===== src/rtl/icache_if.sv =====
// Fetcher-side and memory-controller-side signals of the instruction cache.
// Define ICACHE_STAT_EN to add the hit/miss counters.
interface icache_if;
  logic        if_req;
  logic [31:0] if_addr;
  logic        if_ready;
  logic [31:0] if_ins;
  logic        flush;
  logic        mem_need;
  logic [31:0] mem_addr;
  logic        mem_ready;
  logic [31:0] mem_ins;
`ifdef ICACHE_STAT_EN
  logic [31:0] hit_cnt;
  logic [31:0] miss_cnt;
`endif

  modport master (
    output if_req, if_addr, flush, mem_ready, mem_ins,
`ifdef ICACHE_STAT_EN
    input  hit_cnt, miss_cnt,
`endif
    input  if_ready, if_ins, mem_need, mem_addr
  );

  modport slave (
    input  if_req, if_addr, flush, mem_ready, mem_ins,
`ifdef ICACHE_STAT_EN
    output hit_cnt, miss_cnt,
`endif
    output if_ready, if_ins, mem_need, mem_addr
  );
endinterface


===== src/rtl/icache.sv =====
// Direct-mapped, one-word-per-line instruction cache with single-word miss fills.
// Define ICACHE_STAT_EN to enable the hit/miss counters.
module icache #(
  parameter int unsigned IDX_WIDTH = 4
) (
  input logic     clk_in,
  input logic     rst_in,
  input logic     rdy_in,
  icache_if.slave bus
);
  localparam int unsigned Lines = 1 << IDX_WIDTH;
  localparam int unsigned TagW  = 30 - IDX_WIDTH;

  typedef enum logic [1:0] {StIdle, StMiss, StResp} state_e;

  state_e                 state_q;
  logic                   if_ready_q;
  logic [31:0]            if_ins_q;
  logic                   mem_need_q;
  logic [29:0]            pc_q;
  logic                   drop_q;
  logic [Lines-1:0]       valid_q;
  logic [TagW-1:0]        tag_q  [Lines];
  logic [31:0]            data_q [Lines];
`ifdef ICACHE_STAT_EN
  logic [31:0]            hit_cnt_q;
  logic [31:0]            miss_cnt_q;
`endif

  logic [IDX_WIDTH-1:0]   req_idx;
  logic [TagW-1:0]        req_tag;
  logic [IDX_WIDTH-1:0]   fill_idx;
  logic [TagW-1:0]        fill_tag;
  logic                   hit;
  logic                   fill_en;
  logic [1:0]             unused_addr;

  always_comb begin
    req_idx     = bus.if_addr[IDX_WIDTH+1:2];
    req_tag     = bus.if_addr[31:IDX_WIDTH+2];
    fill_idx    = pc_q[IDX_WIDTH-1:0];
    fill_tag    = pc_q[29:IDX_WIDTH];
    hit         = valid_q[req_idx] && (tag_q[req_idx] == req_tag);
    fill_en     = rdy_in && (state_q == StMiss) && bus.mem_ready;
    unused_addr = bus.if_addr[1:0];
  end

  always_ff @(posedge clk_in or posedge rst_in) begin
    if (rst_in) begin
      state_q    <= StIdle;
      if_ready_q <= 1'b0;
      if_ins_q   <= 32'h0;
      mem_need_q <= 1'b0;
      pc_q       <= 30'h0;
      drop_q     <= 1'b0;
      valid_q    <= '0;
`ifdef ICACHE_STAT_EN
      hit_cnt_q  <= 32'h0;
      miss_cnt_q <= 32'h0;
`endif
    end else if (rdy_in) begin
      unique case (state_q)
        StIdle: begin
          if (bus.if_req && !bus.flush) begin
            if (hit) begin
              if_ins_q   <= data_q[req_idx];
              if_ready_q <= 1'b1;
              state_q    <= StResp;
`ifdef ICACHE_STAT_EN
              hit_cnt_q  <= hit_cnt_q + 32'd1;
`endif
            end else begin
              pc_q       <= bus.if_addr[31:2];
              mem_need_q <= 1'b1;
              drop_q     <= 1'b0;
              state_q    <= StMiss;
`ifdef ICACHE_STAT_EN
              miss_cnt_q <= miss_cnt_q + 32'd1;
`endif
            end
          end
        end
        StMiss: begin
          if (bus.mem_ready) begin
            // The fill always lands; only the answer to the fetcher is dropped.
            mem_need_q        <= 1'b0;
            valid_q[fill_idx] <= 1'b1;
            if (!drop_q && !bus.flush) begin
              if_ins_q   <= bus.mem_ins;
              if_ready_q <= 1'b1;
              state_q    <= StResp;
            end else begin
              state_q    <= StIdle;
            end
          end else if (bus.flush) begin
            drop_q <= 1'b1;
          end
        end
        StResp: begin
          if_ready_q <= 1'b0;
          state_q    <= StIdle;
        end
        default: state_q <= StIdle;
      endcase
    end
  end

  // Tag/data arrays carry no reset; valid_q alone qualifies them.
  always_ff @(posedge clk_in) begin
    if (fill_en) begin
      tag_q[fill_idx]  <= fill_tag;
      data_q[fill_idx] <= bus.mem_ins;
    end
  end

  assign bus.if_ready = if_ready_q;
  assign bus.if_ins   = if_ins_q;
  assign bus.mem_need = mem_need_q;
  assign bus.mem_addr = {pc_q, 2'b00};
`ifdef ICACHE_STAT_EN
  assign bus.hit_cnt  = hit_cnt_q;
  assign bus.miss_cnt = miss_cnt_q;
`endif
endmodule


===== src/flat_wrapper.sv =====
// flat-port wrapper written by rule: the top's interface ports become plain ports
module icache_flat 
#(
  parameter int unsigned IDX_WIDTH = 4
)
  (clk_in, rst_in, rdy_in, bus_if_req, bus_if_addr, bus_flush, bus_mem_ready, bus_mem_ins, bus_if_ready, bus_if_ins, bus_mem_need, bus_mem_addr);
  icache_if bus_i ();
  input logic clk_in;
  input logic rst_in;
  input logic rdy_in;
  input wire logic [$bits(bus_i.if_req)-1:0] bus_if_req;
  input wire logic [$bits(bus_i.if_addr)-1:0] bus_if_addr;
  input wire logic [$bits(bus_i.flush)-1:0] bus_flush;
  input wire logic [$bits(bus_i.mem_ready)-1:0] bus_mem_ready;
  input wire logic [$bits(bus_i.mem_ins)-1:0] bus_mem_ins;
  output wire logic [$bits(bus_i.if_ready)-1:0] bus_if_ready;
  output wire logic [$bits(bus_i.if_ins)-1:0] bus_if_ins;
  output wire logic [$bits(bus_i.mem_need)-1:0] bus_mem_need;
  output wire logic [$bits(bus_i.mem_addr)-1:0] bus_mem_addr;
  assign bus_i.if_req = bus_if_req;
  assign bus_i.if_addr = bus_if_addr;
  assign bus_i.flush = bus_flush;
  assign bus_i.mem_ready = bus_mem_ready;
  assign bus_i.mem_ins = bus_mem_ins;
  assign bus_if_ready = bus_i.if_ready;
  assign bus_if_ins = bus_i.if_ins;
  assign bus_mem_need = bus_i.mem_need;
  assign bus_mem_addr = bus_i.mem_addr;
  icache #(.IDX_WIDTH(IDX_WIDTH)) u_core (.clk_in(clk_in), .rst_in(rst_in), .rdy_in(rdy_in), .bus(bus_i));
endmodule

===== config.mk =====
export PLATFORM = asap7
export DESIGN_NAME = icache_flat
export DESIGN_NICKNAME = d
export VERILOG_FILES = /design/src/rtl/icache_if.sv /design/src/rtl/icache.sv /design/src/flat_wrapper.sv
export SDC_FILE = /design/constraint.sdc
export NUM_CORES = 1
export LEC_CHECK = 0
export ABC_AREA = 1
export BUFFER_PORTS_ARGS = -buffer_cell BUFx2_ASAP7_75t_R
export CAP_MARGIN = 10
export CORE_MARGIN = 0.75
export CORE_UTILIZATION = 39
export CORNER = TC
export DETAILED_ROUTE_END_ITERATION = 10
export SLEW_MARGIN = 20
export SYNTH_ARGS = -nofsm -noshare
export SYNTH_HDL_FRONTEND = slang
export SYNTH_SLANG_ARGS = --single-unit
export TNS_END_PERCENT = 50

===== constraint.sdc =====
# times in ps, capacitances in fF
create_clock -name clk_in -period 526 [get_ports clk_in]
set_input_delay 78.9 -clock clk_in [delete_from_list [all_inputs] [get_ports clk_in]]
set_output_delay 78.9 -clock clk_in [all_outputs]
set_load 1 [all_outputs]

==> results of run 1 <==
## layout by cell type (no fill, tap or decap), types with 53 or more instances in the layout
cell | synthesis | routed
BUFx24 | 0 | 62
TIEHIx1 | 1 | 83
DFFASRHQNx1 | 83 | 83
OA21x2 | 573 | 573
BUFx6f | 24 | 97
NOR2x1 | 644 | 644
INVx1 | 480 | 475
OR3x1 | 58 | 58
AOI21x1 | 384 | 384
AO21x1 | 882 | 882
OA211x2 | 53 | 53
NAND2x1 | 832 | 832
BUFx2 | 419 | 151
AND2x2 | 80 | 80
BUFx3 | 38 | 131
DFFHQNx1 | 928 | 928
OAI21x1 | 279 | 279
## cell type report
| class | instances | share of cell area |
|---|---|---|
| tap | 406 | 0.0149 |
| clock buffer | 89 | 0.0388 |
| timing repair buffer | 392 | 0.0513 |
| inverter | 483 | 0.0271 |
| tie | 85 | 0.00467 |
| sequential | 1011 | 0.379 |
| clock inverter | 18 | 0.00322 |
| multi-input combinational | 3944 | 0.481 |
## metal layers
metal,part of all wire,global-route usage,vias to the layer above
M1,-,-,19326
M2,0.42,0.274,29858
M3,0.49,0.223,2556
M4,0.082,0.0174,205
M5,0.015,0.0124,0
M6,0,0,0
M7,0,0,-
## power by group through the flow
stage                     Sequential [mW]  Clock [mW]  Combinational (mW)
after global placement               4.69           0                3.21
final                                4.60        2.19                3.24
after floorplan                      4.58           0                2.90
after global routing                 4.65        2.27                3.41
after CTS                            4.61        2.21                3.25
after detailed placement             4.69           0                3.23
## final timing paths
check,from,endpoint,slack [ps],cells past startpoint
setup / recovery,u_core.state_q[1],u_core.data_q[14][15],46,9
hold / removal,bus_if_addr[23],u_core.pc_q[21],14,3
setup reg to reg,u_core.state_q[1],u_core.data_q[14][15],46,9
hold reg to reg,u_core.valid_q[1],u_core.valid_q[1],55,1
max in group asynchronous,rst_in,u_core.pc_q[2],371,4
min in group asynchronous,rst_in,u_core.bus.if_ins[30],23,3
## sequential cells by signal, indices dropped and copies added (netlist names)
register,flops
u_core.pc_q,30
u_core.tag_q,416
u_core.data_q,512
u_core.bus.mem_need,1
u_core.bus.if_ready,1
u_core.drop_q,1
u_core.state_q,2
u_core.valid_q,16
u_core.bus.if_ins,32
## critical path, stage by stage, from the launching register on
cell and delay (ps):
DFFASRHQNx1 76, INVx1 21, NOR2x1 19, AND3x1 54, INVx1 54, OR3x1 56
BUFx24 37, BUFx24 38, NAND2x1 28, OA21x2 25
## through the flow
step	util	hold slack [ps]	std cells	cell area [um2]	TNS, ps
3_5_place_dp	0.398	54.7	6304	762	-59.5
6_report	0.416	13.9	6428	796	0
5_1_grt	0.416	9.15	6428	796	0
3_3_place_gp	0.397	54.7	6303	761	-319
2_1_floorplan	-	52.9	6049	753	0
4_1_cts	0.416	0.0664	6428	796	0
## kinds of logic after synthesis
logic type,count (synthesis)
buffers and inverters,1009
xor gates and xnor gates,8
AOI/OAI and AO/OA,2191
DFF,1011
and+or+nand+nor,1745
other,2
==> results.py, run 1 <==
metrics = {
    "run_status": {
        "run_status": "finished clean",
    },
    "power": {
        "worst_ir_drop_vdd_mv": 4.84,
        "power.share.combinational": 0.323,
        "clock_power_share": 0.218,
        "netSwitchingFraction": 0.312,
        "leakage_nw": 701,
        "share_seq_of_total_power": 0.459,
        "intPower_mw": 6.90,
        "power-per-cell-area_nw_per_um2": 12600,
        "power.net_switching_mw": 3.13,
        "power.total_mw": 10.0,
    },
    "sta": {
        "maxClockFrequency_ghz": 2.08,
        "final.min_clock_period_ps": 480,
        "hold_viol_final": 0,
        "rsz_0062_raised_after_global_routing": "false",
        "finalSetupViolations": 0,
        "slew_headroom": 0.214,
        "ratio_of_final_minimum_period_to_clock_period": 0.912,
        "drv_slew": 0,
        "fin_worst_skew_ps": 18.5,
        "timing_worst_slew_pin_value_ps": 252,
        "setup_ws_ps": 46.2,
    },
    "cells_and_area": {
        "num_antenna_cells": 0,
        "drive_gt1_frac": 0.203,
        "finish.net_count": 6044,
        "area_grow_syn2layout_pct": 6.21,
        "multiInputGateArea_um2": 383,
        "fill_cells": 9299,
        "ff_latch_area_um2": 302,
    },
    "placement": {
        "place_ws_ps": -5.54,
        "io_buffers": 131,
        "hpwl_after_dpl_um": 12000,
        "gp_congestion": 0.563,
    },
    "critical_path": {
        "cp-end-kind": "register",
        "criticalPathCategory": "register to register",
        "worstPathRequired_ps": 608,
        "data_arrival_time_of_the_critical_path_ps": 562,
        "path_max_fanout": 71,
        "critical_path.startpoint_type": "register",
    },
    "clocking": {
        "cts_buffers": 57,
        "worst_skew_pair_later_pin_latency_ps": 101,
        "tritoncts_clock_tree": "built",
        "cts.root.buffer_cell": "BUFx16f",
        "cts_buffer_depth": 3,
        "cts_hold_buffers": 17,
        "clock_sinks": 1011,
        "h-tree-depth": 2,
        "number_of_gates_resized_after_cts": 0,
        "clkTransAtPathRegs_ps": 19,
        "post-cts-setup-buffer-count": 0,
    },
    "grt": {
        "vias_in_the_first_global_route": 45052,
        "grt_first_pass_wirelength_um": 27700,
        "grt_max_degree": 103,
        "global_routing_usage_summed_across_all_routing_layers": 0.108,
        "grt-ovfl-total": 0,
    },
    "die": {
        "floorplan.core_area_um2": 1920,
        "initial_core_util": 0.391,
        "die_height_um": 45.3,
        "top_level_ports": 136,
        "placement_rows": 162,
        "die_width_um": 45.3,
        "die_area_um2": 2060,
    },
    "route": {
        "post_drt_wl_per_cell_um": 2.96,
        "vias": 51945,
        "detailroute.wirelength.m4_um": 1560,
        "first_iter_violations": 1071,
        "routed_via_density": 8.08,
        "totalWireLength_um": 19000,
        "wirelength_m2_um": 7930,
        "drt_pre_antenna_iters": 4,
        "route.antenna.remaining_nets": 0,
        "detailroute.wirelength.m3_um": 9240,
        "post-route-drc-count": 0,
    },
    "yosys": {
        "yosys.area.top_type": "DFFHQNx1",
        "syn_area_um2": 750,
        "synth_top_flop_cell": "DFFHQNx1",
        "synth-warning-count": 1,
        "yosysTopAreaCellShare": 0.361,
        "syn_avg_cell_area_um2": 0.126,
        "synth_most_common_cell": "DFFHQNx1",
        "yosys-top-cells-area": "DFFHQNx1 36%, AO21x1 10%, NAND2x1 9.7%",
        "synth-adder-area-share": 0,
        "synth_xor_xnor_area_share": 0.00171,
        "synth_simple_gate_area_frac": 0.213,
        "post_synth_num_cell_types": 37,
        "seq_area_frac_synth": 0.403,
        "postSynthCellCount": 5966,
        "post_synth_arst_share": 0.0821,
        "combinational_family_with_the_most_area_after_synthesis": "compound AO/OA/AOI/OAI gates",
        "most_instantiated_cells_after_synthesis": "928 x DFFHQNx1, 882 x AO21x1, 832 x NAND2x1",
        "yosys_register_bits": 1011,
        "synth_compound_gate_area_share": 0.296,
    },
    "flow_run": {
        "maxCapViolCount": 0,
    },
    "min_path": {
        "path_category_of_the_worst_min_delay_check": "input port to register",
    },
}
Note: power is estimated with default switching activity, not from simulation.
==> run 2: changes to the inputs <==
--- a/config.mk
+++ b/config.mk
@@ -8,10 +8,13 @@
 export ABC_AREA = 1
 export BUFFER_PORTS_ARGS = -buffer_cell BUFx2_ASAP7_75t_R
 export CAP_MARGIN = 10
+export CELL_PAD_IN_SITES_DETAIL_PLACEMENT = 0
+export CELL_PAD_IN_SITES_GLOBAL_PLACEMENT = 1
 export CORE_MARGIN = 0.75
 export CORE_UTILIZATION = 39
 export CORNER = TC
 export DETAILED_ROUTE_END_ITERATION = 10
+export PLACE_DENSITY_LB_ADDON = 0.1
 export SLEW_MARGIN = 20
 export SYNTH_ARGS = -nofsm -noshare
 export SYNTH_HDL_FRONTEND = slang
==> results.py, run 2 (same netlist as run 1, synthesis figures left out) <==
metrics = {
    "power": {
        "netSwitchingFraction": 0.312,
        "power.share.combinational": 0.323,
        "power-per-cell-area_nw_per_um2": 12700,
        "power.net_switching_mw": 3.14,
        "leakage_nw": 694,
        "intPower_mw": 6.92,
        "clock_power_share": 0.219,
        "share_seq_of_total_power": 0.458,
        "worst_ir_drop_vdd_mv": 3.76,
    },
    "route": {
        "post-route-drc-count": 0,
        "totalWireLength_um": 20200,
        "detailroute.wirelength.m4_um": 1270,
        "wirelength_m2_um": 9180,
        "drt_pre_antenna_iters": 6,
        "routed_via_density": 8.01,
        "vias": 51305,
        "post_drt_wl_per_cell_um": 3.15,
        "first_iter_violations": 865,
        "detailroute.wirelength.m3_um": 9440,
        "route.antenna.remaining_nets": 0,
    },
    "critical_path": {
        "cp.buffers_inverters": 3,
        "critical_path.startpoint_type": "register",
        "worstPathRequired_ps": 606,
        "path_cells": "INVx1, NOR2x1, AND3x1, INVx1, OR5x1, BUFx10, NAND2x1, OA21x2",
        "data_arrival_time_of_the_critical_path_ps": 569,
        "criticalPathCategory": "register to register",
        "longest_individual_stage_delay_on_the_worst_path_ps": 78,
        "cp-end-kind": "register",
        "worst_path_dominant_cell_family": "simple AND/OR/NAND/NOR gates",
        "worst_path_most_repeated_cell": "INVx1",
        "path_max_fanout": 61,
        "critPathSlowestCell": "DFFASRHQNx1",
        "r2r_start": "u_core.state_q[1]",
        "timing.critical_path.from": "u_core.state_q[1]",
    },
    "sta": {
        "setup-tns-final_ps": 0,
        "hold_viol_final": 0,
        "fin_hold_ws_ps": 13.1,
        "timing_worst_slew_pin_value_ps": 202,
        "finalSetupViolations": 0,
        "final.min_clock_period_ps": 489,
        "rsz_0062_raised_after_global_routing": "false",
        "drv_slew": 0,
        "slew_headroom": 0.369,
        "ratio_of_final_minimum_period_to_clock_period": 0.930,
        "setup_ws_ps": 36.8,
        "fin_worst_skew_ps": 14.4,
        "maxClockFrequency_ghz": 2.04,
    },
    "cells_and_area": {
        "layout.cells.most_common": "DFFHQNx1",
        "multiInputGateArea_um2": 383,
        "max_flop_register": "u_core.data_q",
        "num_antenna_cells": 0,
        "instances_no_fill": 6409,
        "finish.net_count": 6026,
        "fill_cells": 9650,
        "layout_cell_area_excl_fill_um2": 794,
        "largest_register_ffs": 512,
        "drive_gt1_frac": 0.201,
        "final_cell_mix": "928 x DFFHQNx1, 882 x AO21x1, 832 x NAND2x1",
        "ff_latch_area_um2": 302,
        "area_grow_syn2layout_pct": 5.90,
    },
    "clocking": {
        "cts.root.buffer_cell": "BUFx16f",
        "clock_sinks": 1011,
        "h-tree-depth": 2,
        "cts_buffers": 59,
        "clkTransAtPathRegs_ps": 20,
        "worst_skew_pair_later_pin_latency_ps": 102,
        "cts_buffer_depth": 3,
        "number_of_gates_resized_after_cts": 0,
        "tritoncts_clock_tree": "built",
    },
    "die": {
        "initial_core_util": 0.391,
        "top_level_ports": 136,
        "die_height_um": 45.3,
        "floorplan.core_area_um2": 1920,
        "die_width_um": 45.3,
        "placement_rows": 162,
        "die_area_um2": 2060,
    },
    "grt": {
        "grt-ovfl-total": 0,
        "vias_in_the_first_global_route": 44533,
        "grt_max_degree": 76,
        "global_routing_usage_summed_across_all_routing_layers": 0.115,
        "grt_first_pass_wirelength_um": 28900,
    },
    "min_path": {
        "path_category_of_the_worst_min_delay_check": "input port to register",
        "worst_hold_startpoint": "bus_if_addr[10]",
    },
    "placement": {
        "placed_cell_area_um2": 759,
        "hpwl_after_dpl_um": 12300,
        "place_ws_ps": -13.7,
        "place_inst": 6283,
        "io_buffers": 131,
        "gp_congestion": 0.551,
    },
    "flow_run": {
        "maxCapViolCount": 0,
    },
    "run_status": {
        "run_status": "finished clean",
    },
}
==> run 2: path summary, 6_finish.rpt <==
| path | endpoint | slack [ps] | cells past startpoint |
|---|---|---|---|
| min in group asynchronous | u_core.bus.if_ins[18] | 17 | 3 |
| max in group asynchronous | u_core.pc_q[22] | 372 | 4 |
| min | u_core.pc_q[8] | 13 | 3 |
| min reg2reg | u_core.valid_q[9] | 55 | 1 |
| max reg2reg | u_core.data_q[4][20] | 37 | 8 |
| max | u_core.data_q[4][20] | 37 | 8 |
==> run 2: power by group through the flow <==
stage               Combinational, mW  Clock, mW  Sequential, mW
floorplan                        2.90          0            4.58
global placement                 3.23          0            4.69
detailed placement               3.24          0            4.69
CTS                              3.26       2.24            4.61
global route                     3.43       2.30            4.66
finish                           3.25       2.21            4.61
==> run 2: final cells by class <==
type,instances,area share
clock buffers,98,0.0401
clock inverters,10,0.00185
inverters,483,0.0272
multi-input cells,3944,0.482
flip-flops and latches,1011,0.380
well taps,406,0.0149
tie cells,85,0.00468
repair buffers,372,0.0487
==> run 2: stage by stage <==
stage,util,total power [mW]
after floorplan,-,7.48
after global placement,0.396,7.92
after detailed placement,0.396,7.93
after CTS,0.415,10.1
after global routing,0.415,10.4
final,0.415,10.1
==> run 2: repair_timing <==
| action | in CTS | in global routing |
|---|---|---|
| endpoints found under the hold margin | 50 | 0 |
| setup buffers | 0 | 0 |
| hold buffers | 18 | 0 |
==> run 2: worst register-to-register path, stage delays in order, from the launching register on <==
cell	delay, ps
DFFASRHQNx1	78
INVx1	22
NOR2x1	19
AND3x1	52
INVx1	57
OR5x1	75
BUFx10	45
NAND2x1	94
OA21x2	27
==> run 2: metal layers <==
metal  GRT usage  part of all wire  vias up
M4        0.0211             0.063      187
M6             0                 0        0
M3         0.229              0.47     1980
M2         0.300              0.46    29849
M1             -                 -    19289
M7             0                 0        -
M5        0.0115             0.013        0
==> run 3: changes to the inputs <==
--- a/config.mk
+++ b/config.mk
@@ -5,7 +5,6 @@
 export SDC_FILE = /design/constraint.sdc
 export NUM_CORES = 1
 export LEC_CHECK = 0
-export ABC_AREA = 1
 export BUFFER_PORTS_ARGS = -buffer_cell BUFx2_ASAP7_75t_R
 export CAP_MARGIN = 10
 export CELL_PAD_IN_SITES_DETAIL_PLACEMENT = 0
==> constraint.sdc (replaced) <==
# times in ps, capacitances in fF
create_clock -name clk_in -period 526 [get_ports clk_in]
set_input_delay 52.6 -clock clk_in [delete_from_list [all_inputs] [get_ports clk_in]]
set_output_delay 52.6 -clock clk_in [all_outputs]
set_load 1 [all_outputs]
==> results.py, run 3 <==
metrics = {
    "yosys": {
        "postSynthCellCount": 5438,
        "synth-warning-count": 1,
        "synth_top_flop_cell": "DFFHQNx1",
        "synth_most_common_cell": "DFFHQNx1",
        "synth_compound_gate_area_share": 0.252,
        "post_synth_num_cell_types": 40,
        "yosys-top-cells-area": "DFFHQNx1 39%, NAND2x1 9.4%, AO21x1 8.7%",
        "syn_avg_cell_area_um2": 0.127,
        "combinational_family_with_the_most_area_after_synthesis": "compound AO/OA/AOI/OAI gates",
        "seq_area_frac_synth": 0.436,
        "yosysTopAreaCellShare": 0.390,
        "synth_xor_xnor_area_share": 0.00301,
        "yosys_register_bits": 1011,
        "syn_area_um2": 693,
        "most_instantiated_cells_after_synthesis": "928 x DFFHQNx1, 745 x NAND2x1, 689 x AO21x1",
        "synth_simple_gate_area_frac": 0.230,
        "yosys.area.top_type": "DFFHQNx1",
        "post_synth_arst_share": 0.0821,
        "synth-adder-area-share": 0,
    },
    "sta": {
        "setup-tns-final_ps": 0,
        "setup_ws_ps": 38.1,
        "fin_hold_ws_ps": 13.5,
        "rsz_0062_raised_after_global_routing": "false",
        "finalSetupViolations": 0,
        "final.min_clock_period_ps": 488,
        "fin_worst_skew_ps": 14.2,
        "ratio_of_final_minimum_period_to_clock_period": 0.928,
        "maxClockFrequency_ghz": 2.05,
        "timing_worst_slew_pin_value_ps": 272,
        "slew_headroom": 0.151,
        "drv_slew": 0,
        "hold_viol_final": 0,
    },
    "die": {
        "die_area_um2": 1910,
        "floorplan.core_area_um2": 1760,
        "top_level_ports": 136,
        "placement_rows": 155,
        "die_height_um": 43.7,
        "die_width_um": 43.7,
        "initial_core_util": 0.393,
    },
    "cells_and_area": {
        "num_antenna_cells": 0,
        "max_flop_register": "u_core.data_q",
        "area_grow_syn2layout_pct": 7.19,
        "largest_register_ffs": 512,
        "drive_gt1_frac": 0.301,
        "final_cell_mix": "928 x DFFHQNx1, 745 x NAND2x1, 689 x AO21x1",
        "layout.cells.most_common": "DFFHQNx1",
        "instances_no_fill": 6005,
        "finish.net_count": 5640,
        "layout_cell_area_excl_fill_um2": 743,
    },
    "critical_path": {
        "r2r_end": "u_core.bus.if_ins[27]",
        "timing.critical_path.from": "u_core.tag_q[14][25]",
        "crit_end": "u_core.bus.if_ins[27]",
        "path_max_fanout": 16,
        "critPathSlowestCell": "DFFHQNx1",
        "cp.buffers_inverters": 2,
        "cp-end-kind": "register",
        "worst_r2r_path_depth": 12,
        "criticalPathCategory": "register to register",
        "critical_path.startpoint_type": "register",
        "minimum_setup_slack_among_reg_to_reg_paths_ps": 38,
        "r2r_start": "u_core.tag_q[14][25]",
        "worst_path_most_repeated_cell": "OR4x1",
        "path_cells": "OR2x2, OA211x2, AO21x1, OR3x1, AND3x1, OR4x1, OR4x1, OR4x1, AOI21x1, BUFx6f, BUFx6f, OA21x2",
        "longest_individual_stage_delay_on_the_worst_path_ps": 57,
        "worstPathRequired_ps": 615,
        "worst_path_dominant_cell_family": "simple AND/OR/NAND/NOR gates",
        "critical_path_depth": 12,
        "data_arrival_time_of_the_critical_path_ps": 577,
    },
    "min_path": {
        "path_category_of_the_worst_min_delay_check": "input port to register",
        "worst_hold_startpoint": "bus_if_addr[19]",
        "hold_depth": 4,
    },
    "placement": {
        "hpwl_after_dpl_um": 11400,
        "placed_cell_area_um2": 704,
        "io_buffers": 131,
        "place_inst": 5744,
        "place_ws_ps": -25.4,
        "gp_congestion": 0.556,
    },
    "clocking": {
        "cts_buffer_depth": 3,
        "post-cts-setup-buffer-count": 0,
        "number_of_gates_resized_after_cts": 0,
        "clock_sinks": 1011,
        "cts_hold_buffers": 152,
        "worst_skew_pair_later_pin_latency_ps": 116,
        "cts.root.buffer_cell": "BUFx8",
        "tritoncts_clock_tree": "built",
        "h-tree-depth": 2,
        "clkTransAtPathRegs_ps": 18,
        "cts_buffers": 58,
    },
    "power": {
        "leakage_nw": 696,
        "netSwitchingFraction": 0.296,
        "share_seq_of_total_power": 0.480,
        "power.net_switching_mw": 2.65,
        "intPower_mw": 6.31,
        "power-per-cell-area_nw_per_um2": 12100,
        "power.share.combinational": 0.309,
        "worst_ir_drop_vdd_mv": 4.73,
        "clock_power_share": 0.211,
    },
    "grt": {
        "grt_max_degree": 141,
        "grt-ovfl-total": 0,
        "grt_first_pass_wirelength_um": 27600,
        "vias_in_the_first_global_route": 41960,
        "global_routing_usage_summed_across_all_routing_layers": 0.119,
    },
    "route": {
        "totalWireLength_um": 19700,
        "drt_pre_antenna_iters": 5,
        "post_drt_wl_per_cell_um": 3.27,
        "routed_via_density": 8.36,
        "route.antenna.remaining_nets": 0,
        "first_iter_violations": 1019,
        "vias": 50172,
        "post-route-drc-count": 0,
    },
    "run_status": {
        "run_status": "finished clean",
    },
    "flow_run": {
        "maxCapViolCount": 0,
    },
}
run 3: cell types whose count changed after synthesis, sizes merged, moves of 181 or more:
cell	change
AND3	+259
AO21	-193
AOI21	-366
NOR2	-348
OA211	+307
OAI21	-229
OR3	+181
run 3: power by group through the flow:
| stage | registers, mW | logic (mW) | clock network [mW] |
|---|---|---|---|
| 3_3_place_gp | 4.39 | 2.73 | 0 |
| 3_5_place_dp | 4.39 | 2.74 | 0 |
| 2_1_floorplan | 4.31 | 2.38 | 0 |
| 5_1_grt | 4.34 | 2.91 | 1.98 |
| 4_1_cts | 4.31 | 2.78 | 1.91 |
| 6_report | 4.30 | 2.77 | 1.89 |
run 3: layout make-up:
cell class | instances | area, um2
well taps | 388 | 11.3
fillers | 8868 | 1020
clock inverters | 13 | 1.14
flip-flops and latches | 1011 | 302
multi-input cells | 3521 | 336
repair buffers | 497 | 45.4
inverters | 396 | 17.5
tie cells | 85 | 3.72
clock buffers | 94 | 25.7
run 3: metrics by stage:
| step | utilization | power (mW) |
|---|---|---|
| floorplan | - | 6.70 |
| global placement | 0.399 | 7.12 |
| detailed placement | 0.399 | 7.13 |
| CTS | 0.421 | 9.00 |
| global route | 0.421 | 9.23 |
| finish | 0.421 | 8.97 |
run 3: kinds of logic after synthesis:
kind of cell / count (synthesis)
and+or+nand+nor: 1806
AOI/OAI and AO/OA: 1702
other: 2
buffers and inverters: 904
xor gates and xnor gates: 13
DFF: 1011
run 3: per-layer routing:
| metal | wire [um] | GRT usage | up-vias |
|---|---|---|---|
| M3 | 9610 | 0.248 | 2361 |
| M7 | 0 | 0 | - |
| M1 | - | - | 18434 |
| M6 | 0 | 0 | 0 |
| M2 | 8490 | 0.302 | 29156 |
| M5 | 291 | 0.0139 | 0 |
| M4 | 1270 | 0.0144 | 221 |
run 3: how the worst min path moves through the flow:
stage,endpoint
after CTS,u_core.pc_q[28]
after global placement,u_core.valid_q[2]
after floorplan,u_core.valid_q[1]
final,u_core.pc_q[17]
after global routing,u_core.pc_q[17]
after detailed placement,u_core.valid_q[2]
run 3: worst register-to-register path: stages, from the launching register on:
cell and delay [ps]:
DFFHQNx1 57, OR2x2 27, OA211x2 36, AO21x1 22, OR3x1 34, AND3x1 21, OR4x1 53, OR4x1 46
OR4x1 55, AOI21x1 28, BUFx6f 35, BUFx6f 31, OA21x2 20
